`src/rtl/execute_pkg.sv`:
```
// Shared opcode and FSM state types plus default widths for the multicycle execute stage.
package execute_pkg;

   localparam int OPCODE_W          = 3;
   localparam int DEF_SCALAR_W      = 48;
   localparam int DEF_VECTOR_W      = 8;
   localparam int DEF_VECTOR_SIZE   = 6;
   localparam int DEF_LANES_PER_CYC = 2;

   typedef enum logic [OPCODE_W-1:0] {
      OP_ADD  = 3'b000,
      OP_SUB  = 3'b001,
      OP_AND  = 3'b010,
      OP_OR   = 3'b011,
      OP_XOR  = 3'b100,
      OP_SHL  = 3'b101,
      OP_SHR  = 3'b110,
      OP_PASS = 3'b111
   } alu_op_e;

   typedef enum logic [1:0] {
      IDLE,
      BUSY,
      DONE
   } state_e;

endpackage

```
`src/rtl/vector_lane_alu.sv`:
```
// Single-lane combinational ALU with optional unsigned saturation for ADD/SUB.
module vector_lane_alu
   import execute_pkg::*;
#(
   parameter int WIDTH = DEF_VECTOR_W
) (
   input  alu_op_e          op,
   input  logic             saturate,
   input  logic [WIDTH-1:0] a,
   input  logic [WIDTH-1:0] b,
   output logic [WIDTH-1:0] result
);

   localparam logic [WIDTH-1:0] WIDTH_L = WIDTH'(WIDTH);

   logic [WIDTH:0]   sum;
   logic [WIDTH:0]   diff;
   logic [WIDTH-1:0] shamt;

   always_comb begin
      // NOTE: every output gets a default before the case so no latch is inferred.
      sum    = {1'b0, a} + {1'b0, b};
      diff   = {1'b0, a} - {1'b0, b};
      shamt  = b % WIDTH_L;
      result = '0;
      unique case (op)
         OP_ADD:  result = (saturate && sum[WIDTH])  ? '1 : sum[WIDTH-1:0];
         OP_SUB:  result = (saturate && diff[WIDTH]) ? '0 : diff[WIDTH-1:0];
         OP_AND:  result = a & b;
         OP_OR:   result = a | b;
         OP_XOR:  result = a ^ b;
         OP_SHL:  result = a << shamt;
         OP_SHR:  result = a >> shamt;
         OP_PASS: result = b;
         default: result = '0;
      endcase
   end

endmodule

```
`src/rtl/execute_multicycle.sv`:
```
// Execute stage: scalar ops finish in one cycle, vector ops run LANES_PER_CYCLE lanes per beat.
module execute_multicycle
   import execute_pkg::*;
#(
   parameter int SCALAR_DATA_WIDTH = DEF_SCALAR_W,
   parameter int VECTOR_DATA_WIDTH = DEF_VECTOR_W,
   parameter int VECTOR_SIZE       = DEF_VECTOR_SIZE,
   parameter int LANES_PER_CYCLE   = DEF_LANES_PER_CYC
) (
   input  logic                                           clk,
   input  logic                                           rst_n,
   input  logic                                           inValid,
   output logic                                           inReady,
   input  logic [SCALAR_DATA_WIDTH-1:0]                   scalarData1,
   input  logic [SCALAR_DATA_WIDTH-1:0]                   scalarData2,
   input  logic [SCALAR_DATA_WIDTH-1:0]                   scalarInmediate,
   input  logic [VECTOR_SIZE-1:0][VECTOR_DATA_WIDTH-1:0]  vectorOperand1,
   input  logic [VECTOR_SIZE-1:0][VECTOR_DATA_WIDTH-1:0]  vectorOperand2,
   input  logic [OPCODE_W-1:0]                            aluControl,
   input  logic                                           useInmediate,
   input  logic                                           isScalarInstruction,
   input  logic                                           writeScalar,
   input  logic                                           saturate,
   output logic                                           outValid,
   input  logic                                           outReady,
   output logic [SCALAR_DATA_WIDTH-1:0]                   out,
   output logic [SCALAR_DATA_WIDTH-1:0]                   dataToWrite,
   output logic                                           N,
   output logic                                           Z,
   output logic                                           V,
   output logic                                           C
);

   localparam int NUM_BEATS = VECTOR_SIZE / LANES_PER_CYCLE;
   localparam int BEAT_W    = (NUM_BEATS > 1) ? $clog2(NUM_BEATS) : 1;
   localparam int LANE_W    = (VECTOR_SIZE > 1) ? $clog2(VECTOR_SIZE) : 1;
   localparam int MSB       = SCALAR_DATA_WIDTH - 1;
   localparam logic [BEAT_W-1:0]            LAST_BEAT = BEAT_W'(NUM_BEATS - 1);
   localparam logic [SCALAR_DATA_WIDTH-1:0] SW_L      = SCALAR_DATA_WIDTH'(SCALAR_DATA_WIDTH);

   typedef logic [VECTOR_SIZE-1:0][VECTOR_DATA_WIDTH-1:0] vec_t;

   state_e            state;
   logic [BEAT_W-1:0] beat;
   vec_t              op1_q, op2_q, res_q;
   alu_op_e           op_q;
   logic              sat_q;
   logic              accept;

   assign inReady = (state == IDLE) || (state == DONE && outReady);
   assign accept  = inValid && inReady;
   assign out     = res_q;

   // Scalar result and flags are formed from the live operands and latched on accept.
   logic [SCALAR_DATA_WIDTH-1:0] s_b, s_shamt, s_res;
   logic [SCALAR_DATA_WIDTH:0]   s_sum, s_diff;
   logic                         s_c, s_v;

   always_comb begin
      s_b     = useInmediate ? scalarInmediate : scalarData2;
      s_sum   = {1'b0, scalarData1} + {1'b0, s_b};
      s_diff  = {1'b0, scalarData1} - {1'b0, s_b};
      s_shamt = s_b % SW_L;
      s_res   = '0;
      s_c     = 1'b0;
      s_v     = 1'b0;
      unique case (alu_op_e'(aluControl))
         OP_ADD: begin
            s_res = s_sum[MSB:0];
            s_c   = s_sum[SCALAR_DATA_WIDTH];
            s_v   = (scalarData1[MSB] == s_b[MSB]) && (s_res[MSB] != scalarData1[MSB]);
         end
         OP_SUB: begin
            s_res = s_diff[MSB:0];
            s_c   = ~s_diff[SCALAR_DATA_WIDTH];
            s_v   = (scalarData1[MSB] != s_b[MSB]) && (s_res[MSB] != scalarData1[MSB]);
         end
         OP_AND:  s_res = scalarData1 & s_b;
         OP_OR:   s_res = scalarData1 | s_b;
         OP_XOR:  s_res = scalarData1 ^ s_b;
         OP_SHL:  s_res = scalarData1 << s_shamt;
         OP_SHR:  s_res = scalarData1 >> s_shamt;
         OP_PASS: s_res = s_b;
         default: s_res = '0;
      endcase
   end

   logic [LANE_W-1:0]            base_lane;
   logic [VECTOR_DATA_WIDTH-1:0] lane_res [LANES_PER_CYCLE];

   assign base_lane = LANE_W'(beat * LANES_PER_CYCLE);

   for (genvar i = 0; i < LANES_PER_CYCLE; i++) begin : g_lane
      vector_lane_alu #(.WIDTH(VECTOR_DATA_WIDTH)) u_alu (
         .op       (op_q),
         .saturate (sat_q),
         .a        (op1_q[base_lane + LANE_W'(i)]),
         .b        (op2_q[base_lane + LANE_W'(i)]),
         .result   (lane_res[i])
      );
   end

   always_ff @(posedge clk or negedge rst_n) begin
      if (!rst_n) begin
         state       <= IDLE;
         beat        <= '0;
         outValid    <= 1'b0;
         res_q       <= '0;
         dataToWrite <= '0;
         N           <= 1'b0;
         Z           <= 1'b0;
         V           <= 1'b0;
         C           <= 1'b0;
         op1_q       <= '0;
         op2_q       <= '0;
         op_q        <= OP_ADD;
         sat_q       <= 1'b0;
      end else begin
         // NOTE: state registers use non-blocking assignments so every update sees pre-edge values.
         unique case (state)
            IDLE, DONE: begin
               if (accept) begin
                  op1_q       <= vectorOperand1;
                  op2_q       <= vectorOperand2;
                  op_q        <= alu_op_e'(aluControl);
                  sat_q       <= saturate;
                  dataToWrite <= writeScalar ? scalarData2 : vectorOperand2;
                  beat        <= '0;
                  if (isScalarInstruction) begin
                     state    <= DONE;
                     outValid <= 1'b1;
                     res_q    <= s_res;
                     N        <= s_res[MSB];
                     Z        <= (s_res == '0);
                     V        <= s_v;
                     C        <= s_c;
                  end else begin
                     state    <= BUSY;
                     outValid <= 1'b0;
                  end
               end else if (state == DONE && outReady) begin
                  state    <= IDLE;
                  outValid <= 1'b0;
               end
            end
            BUSY: begin
               for (int i = 0; i < LANES_PER_CYCLE; i++) begin
                  res_q[base_lane + LANE_W'(i)] <= lane_res[i];
               end
               if (beat == LAST_BEAT) begin
                  state    <= DONE;
                  outValid <= 1'b1;
                  beat     <= '0;
               end else begin
                  beat <= beat + 1'b1;
               end
            end
            default: state <= IDLE;
         endcase
      end
   end

endmodule

```
`config.mk`:
```
export PLATFORM = ihp-sg13g2
export DESIGN_NAME = execute_multicycle
export DESIGN_NICKNAME = d
export VERILOG_FILES = /design/src/rtl/execute_pkg.sv /design/src/rtl/vector_lane_alu.sv /design/src/rtl/execute_multicycle.sv
export SDC_FILE = /design/constraint.sdc
export NUM_CORES = 2
export LEC_CHECK = 0
export ABC_AREA = 1
export BUFFER_PORTS_ARGS = -buffer_cell sg13g2_buf_2
export CAP_MARGIN = 40
export CORE_ASPECT_RATIO = 0.9
export CORE_MARGIN = 30
export CORE_UTILIZATION = 65
export CTS_CLUSTER_DIAMETER = 100
export DETAILED_ROUTE_END_ITERATION = 12
export PLACE_DENSITY_LB_ADDON = 0.08
export SYNTH_ARGS = -nofsm -noshare
export SYNTH_HDL_FRONTEND = slang
export SYNTH_SLANG_ARGS = --single-unit
```
`constraint.sdc`:
```
create_clock -name clk -period 14.65 [get_ports clk]
set_input_delay 0.7325 -clock clk [delete_from_list [all_inputs] [get_ports clk]]
set_output_delay 0.7325 -clock clk [all_outputs]
set_load 0.01 [all_outputs]
```
==> results <==
- The run finished with clean final reports.
- Leaving out fill and tap cells, the most frequent cells in the layout are nand2_1, nor2_1, inv_1.
- The clock drives between 200 and 250 sinks.
- The max-slew headroom at the worst pin is a little over two thirds.
- The utilization of the core after routing is 69.1%.
- The number of levels the H-tree was split into is 2.
- The number of buffers on the longest clock path is 3.
- Relative to the synthesized area, the layout overhead comes to 5.44%.
- The worst hold-check path type is reg -> reg.
- The count of buffering cells on the critical path with inverters included is 19.
- Detailed placement finished with a half-perimeter wire length of 128000 um.
- TritonCTS created 32 clock buffers.
- The later-pin clock latency in the skew report is ~0.26 ns.
- Per report_power, the clock group accounts for 13.2% of the total.
- In this run the static leakage power is between 1500 and 2000 nW.
- For this design, the CTS-stage hold fixing added 0 buffers.
- The mean area per synthesized cell is between 10 and 15 um2.
- Per report_power, the sequential group accounts for between 30 and 40% of the total.
- The max-fanout violation count is 0.
- The number of antenna violations at the first check in global routing is 0.
- The number of global-route vias before repair is ~30k.
- The antenna diode instance count is 0.
- Setup repair after global routing left no endpoint under its margin.
- The max capacitance violation total is 0.
- TritonCTS built the clock tree.
- The area of the die is 111000 um2.
- The count of nets left with antenna violations once routing finished came out at 0.
- Entering global routing, the biggest net connects 9 pins.
- The detailed router's first-iteration violation count is between 2k and 3k.
- The total of buffers placed on input and output ports is 352.
- The final worst-path cycle share is between 60% and 70%.
- The worst path needs 9.88 ns of the cycle, external delays included.
- After floorplanning, the core was divided into 68 placement rows.
- The family of cells with the greatest summed delay on the critical path is simple AND/OR/NAND/NOR gates.
- The final weighted congestion in routability-driven placement is 0.647.
- Ranked by total cell area, the synthesized netlist is headed by dfrbpq_1, nand2_1, o21ai_1.
- The number of tapcells is 0.
- Counting flops and latches in the post-synthesis netlist gives 205.
- The routed layout has around 32k vias.
- The type of destination of the critical path is a register.
- The DRC violations left is 0.
- The cell chosen for the clock root is buf_16.
- The maximum cell stage delay along the critical path is about 0.24 ns.
- During I/O placement, the number of pins put on the boundary was about 350.
- The dominant cell type by count on the critical path is nand2_2.
- After clock tree synthesis, the clock-pin slew on the worst setup and hold paths is around 0.02 ns.
- The global-route usage over all layers is between 10% and 20%.
- After detailed routing, the average wire length per cell comes to ~31 um.
- The top flip-flop cell by instance count after synthesis is dfrbpq_1.
- For this run, the detailed router's first-pass iteration total came to 5.
- After clock tree synthesis, the repair step resized 0 gates.
- Of all cell types, the one taking the most synthesized area is dfrbpq_1.
- The worst clock skew on the final layout is around 0.010 ns.
- The top cell type's share of synthesized area is about a fifth.
- The highest-delay cell along the critical path is buf_1.
- The final-layout fill cell count is 4147.
- The final hold violation count is 0.
- In the routed layout, each cell is associated on average with a via count of between 6 and 7.
- Sequential elements use between 20% and 30% of the synthesized area.
- The proportion of power drawn by combinational gates is between 50% and 60%.
- Counting every instance in the synthesized netlist gives approximately 4.3k.
- The overall overflow remaining after global route is 0.
- The post-route netlist has 17.1% of its cells at a drive strength greater than 1.
- The region available for standard cell placement spans roughly 74000 um2.
- Dividing total power by cell area gives a power density of 77.1 nW/um2.
- Along the worst path, the maximum fanout reaches 8.
- Measured along the y axis, the die boundary spans about 320 um.
- The slew at the pin closest to its max-slew limit is between 0.7 and 0.8 ns.
- The net count of the finished layout is between 4k and 5k.
- The fmax is ~100 MHz.
- The worst-case IR drop observed on VDD is roughly 3.3 mV.
- Buffers added to address setup during post-CTS repair amount to 0.
- The number of nets in the synthesized netlist is between 4k and 5k.
- The data arrival time of the worst path is about 10 ns.
- Once the floorplan was initialized, standard cells occupied 65.6% of the core.
- The distinct cell type count of the synthesized netlist is 43.
- The data required time of the worst path is 14.79 ns.
- The max-slew violation total from the final report is 0.
- In this run the power spent charging and discharging nets is approximately 0.0017 W.
- The number of endpoints failing setup at the final stage is 0.
- The cell area after synthesis is between 40000 and 50000 um2.
- The first global-routing pass estimated approximately 210000 um of wire.
- The critical path startpoint category is an input pin.
- Net switching is about 44% of the power.
- The worst setup path is of the in -> reg kind.
- The number of warnings issued by yosys is 1.
- For this block, the routed nets add up to between 100000 and 150000 um of wire.
- The library cell used most frequently in the layout, excluding fill and tap cells, is nand2_1.
- The internal power summed over all cells is around 0.0022 W.
- The overall die width is 348 um.
- The post-route setup TNS is 0 ns.
[power by group through the flow]
stage / Combinational (W) / Sequential [W] / Clock [W]
global route: 0.00235 / 0.00124 / 0.000538
detailed placement: 0.00211 / 0.00123 / 0
global placement: 0.00208 / 0.00122 / 0
finish: 0.00219 / 0.00123 / 0.000518
CTS: 0.00212 / 0.00123 / 0.000517
floorplan: 0.00162 / 0.00121 / 0
[worst reg2reg max path: stages (launching register included)]
cell and delay, ns:
dfrbpq_1 0.19, inv_1 0.05, nor2_1 0.48, buf_1 0.32, buf_1 0.21, nand2_1 0.10
and3_1 0.16, xor2_1 0.16, inv_1 0.08, nor2_1 0.06, nor2_1 0.14, a21oi_1 0.12
nand2_1 0.08, a21o_1 0.15, a21o_1 0.15, a21o_1 0.14, a21o_1 0.13, nand2_1 0.07
nand2_1 0.17, inv_1 0.09, nor3_1 0.12, nand3_1 0.35, a22oi_1 0.19, o21ai_1 0.07
[routing by layer]
layer | vias up | wire length, um | track usage (%)
Metal5 | - | 1770 | 0.465
Metal4 | 110 | 14400 | 2.10
Metal3 | 1845 | 70100 | 28.7
Metal2 | 14500 | 61300 | 36.2
Metal1 | 15100 | - | -
[cell type report]
class / count / area (um2) / area share, %
clock buffers: 35 / 1590 / 3.11
multi-input cells: 3295 / 30700 / 60.2
inverters: 501 / 2970 / 5.82
repair buffers: 695 / 5680 / 11.1
flip-flops and latches: 205 / 10000 / 19.7
[logic make-up after synthesis]
kind of cell | Yosys count | share of synthesized area [%]
AOI/OAI and AO/OA | 1021 | 20.9
buffers and inverters | 836 | 15.7
xor gates and xnor gates | 36 | 1.08
DFF | 205 | 20.8
and+or+nand+nor | 2093 | 36.1
muxes | 145 | 5.47
[synth_stat cells, types with 2 or more instances]
library cell	number
nand2_1	824
nor2_1	492
inv_1	427
o21ai_1	412
a21oi_1	385
nand3_1	261
buf_1	243
dfrbpq_1	205
nand2_2	200
mux2_1	137
a22oi_1	90
nand2b_1	77
a21oi_2	70
inv_2	59
nor3_1	56
buf_16	40
a221oi_1	37
buf_8	36
nor2_2	35
nand4_1	34
and3_1	32
xnor2_1	29
a21o_1	27
nand2b_2	16
nor2b_1	16
and2_1	12
inv_4	12
nor4_1	12
buf_4	10
nor3_2	10
mux2_2	8
xor2_1	7
nor2b_2	6
buf_2	4
and2_2	3
nand3b_1	3
dlygate4sd2_1	2
inv_16	2
[path summary, 6_finish.rpt]
check | from | end | slack (ns) | cells after the start
max in group asynchronous | rst_n | out[43]$_DFFE_PN0P_ | 12.39 | 7
max reg2reg | beat[1]$_DFFE_PN0P_ | out[28]$_DFFE_PN0P_ | 10.73 | 23
min reg2reg | out[14]$_DFFE_PN0P_ | out[14]$_DFFE_PN0P_ | 0.29 | 2
min | out[14]$_DFFE_PN0P_ | out[14]$_DFFE_PN0P_ | 0.29 | 2
max | useInmediate | Z$_DFFE_PN0P_ | 4.77 | 103
min in group asynchronous | rst_n | C$_DFFE_PN0P_ | 0.75 | 1
[sequential cells by signal, summed over array words and instances, names as in the netlist]
register,count
C,1
N,1
V,1
Z,1
beat,2
dataToWrite,48
op1_q,48
op2_q,48
op_q,3
out,48
outValid,1
sat_q,1
state,2
[metrics by stage]
| stage | hold slack (ns) | setup slack (ns) | cells | area (um2) | total power (W) |
|---|---|---|---|---|---|
| 2_1_floorplan | 0.266 | 7.01 | 4336 | 48400 | 0.00284 |
| 3_3_place_gp | 0.277 | 5.35 | 4696 | 49400 | 0.00330 |
| 3_5_place_dp | 0.280 | 4.79 | 4696 | 49400 | 0.00333 |
| 4_1_cts | 0.289 | 5.08 | 4731 | 51000 | 0.00386 |
| 5_1_grt | 0.299 | 4.10 | 4731 | 51000 | 0.00414 |
| 6_report | 0.287 | 4.77 | 4731 | 51000 | 0.00393 |
Note: power is estimated with default switching activity, not from simulation.
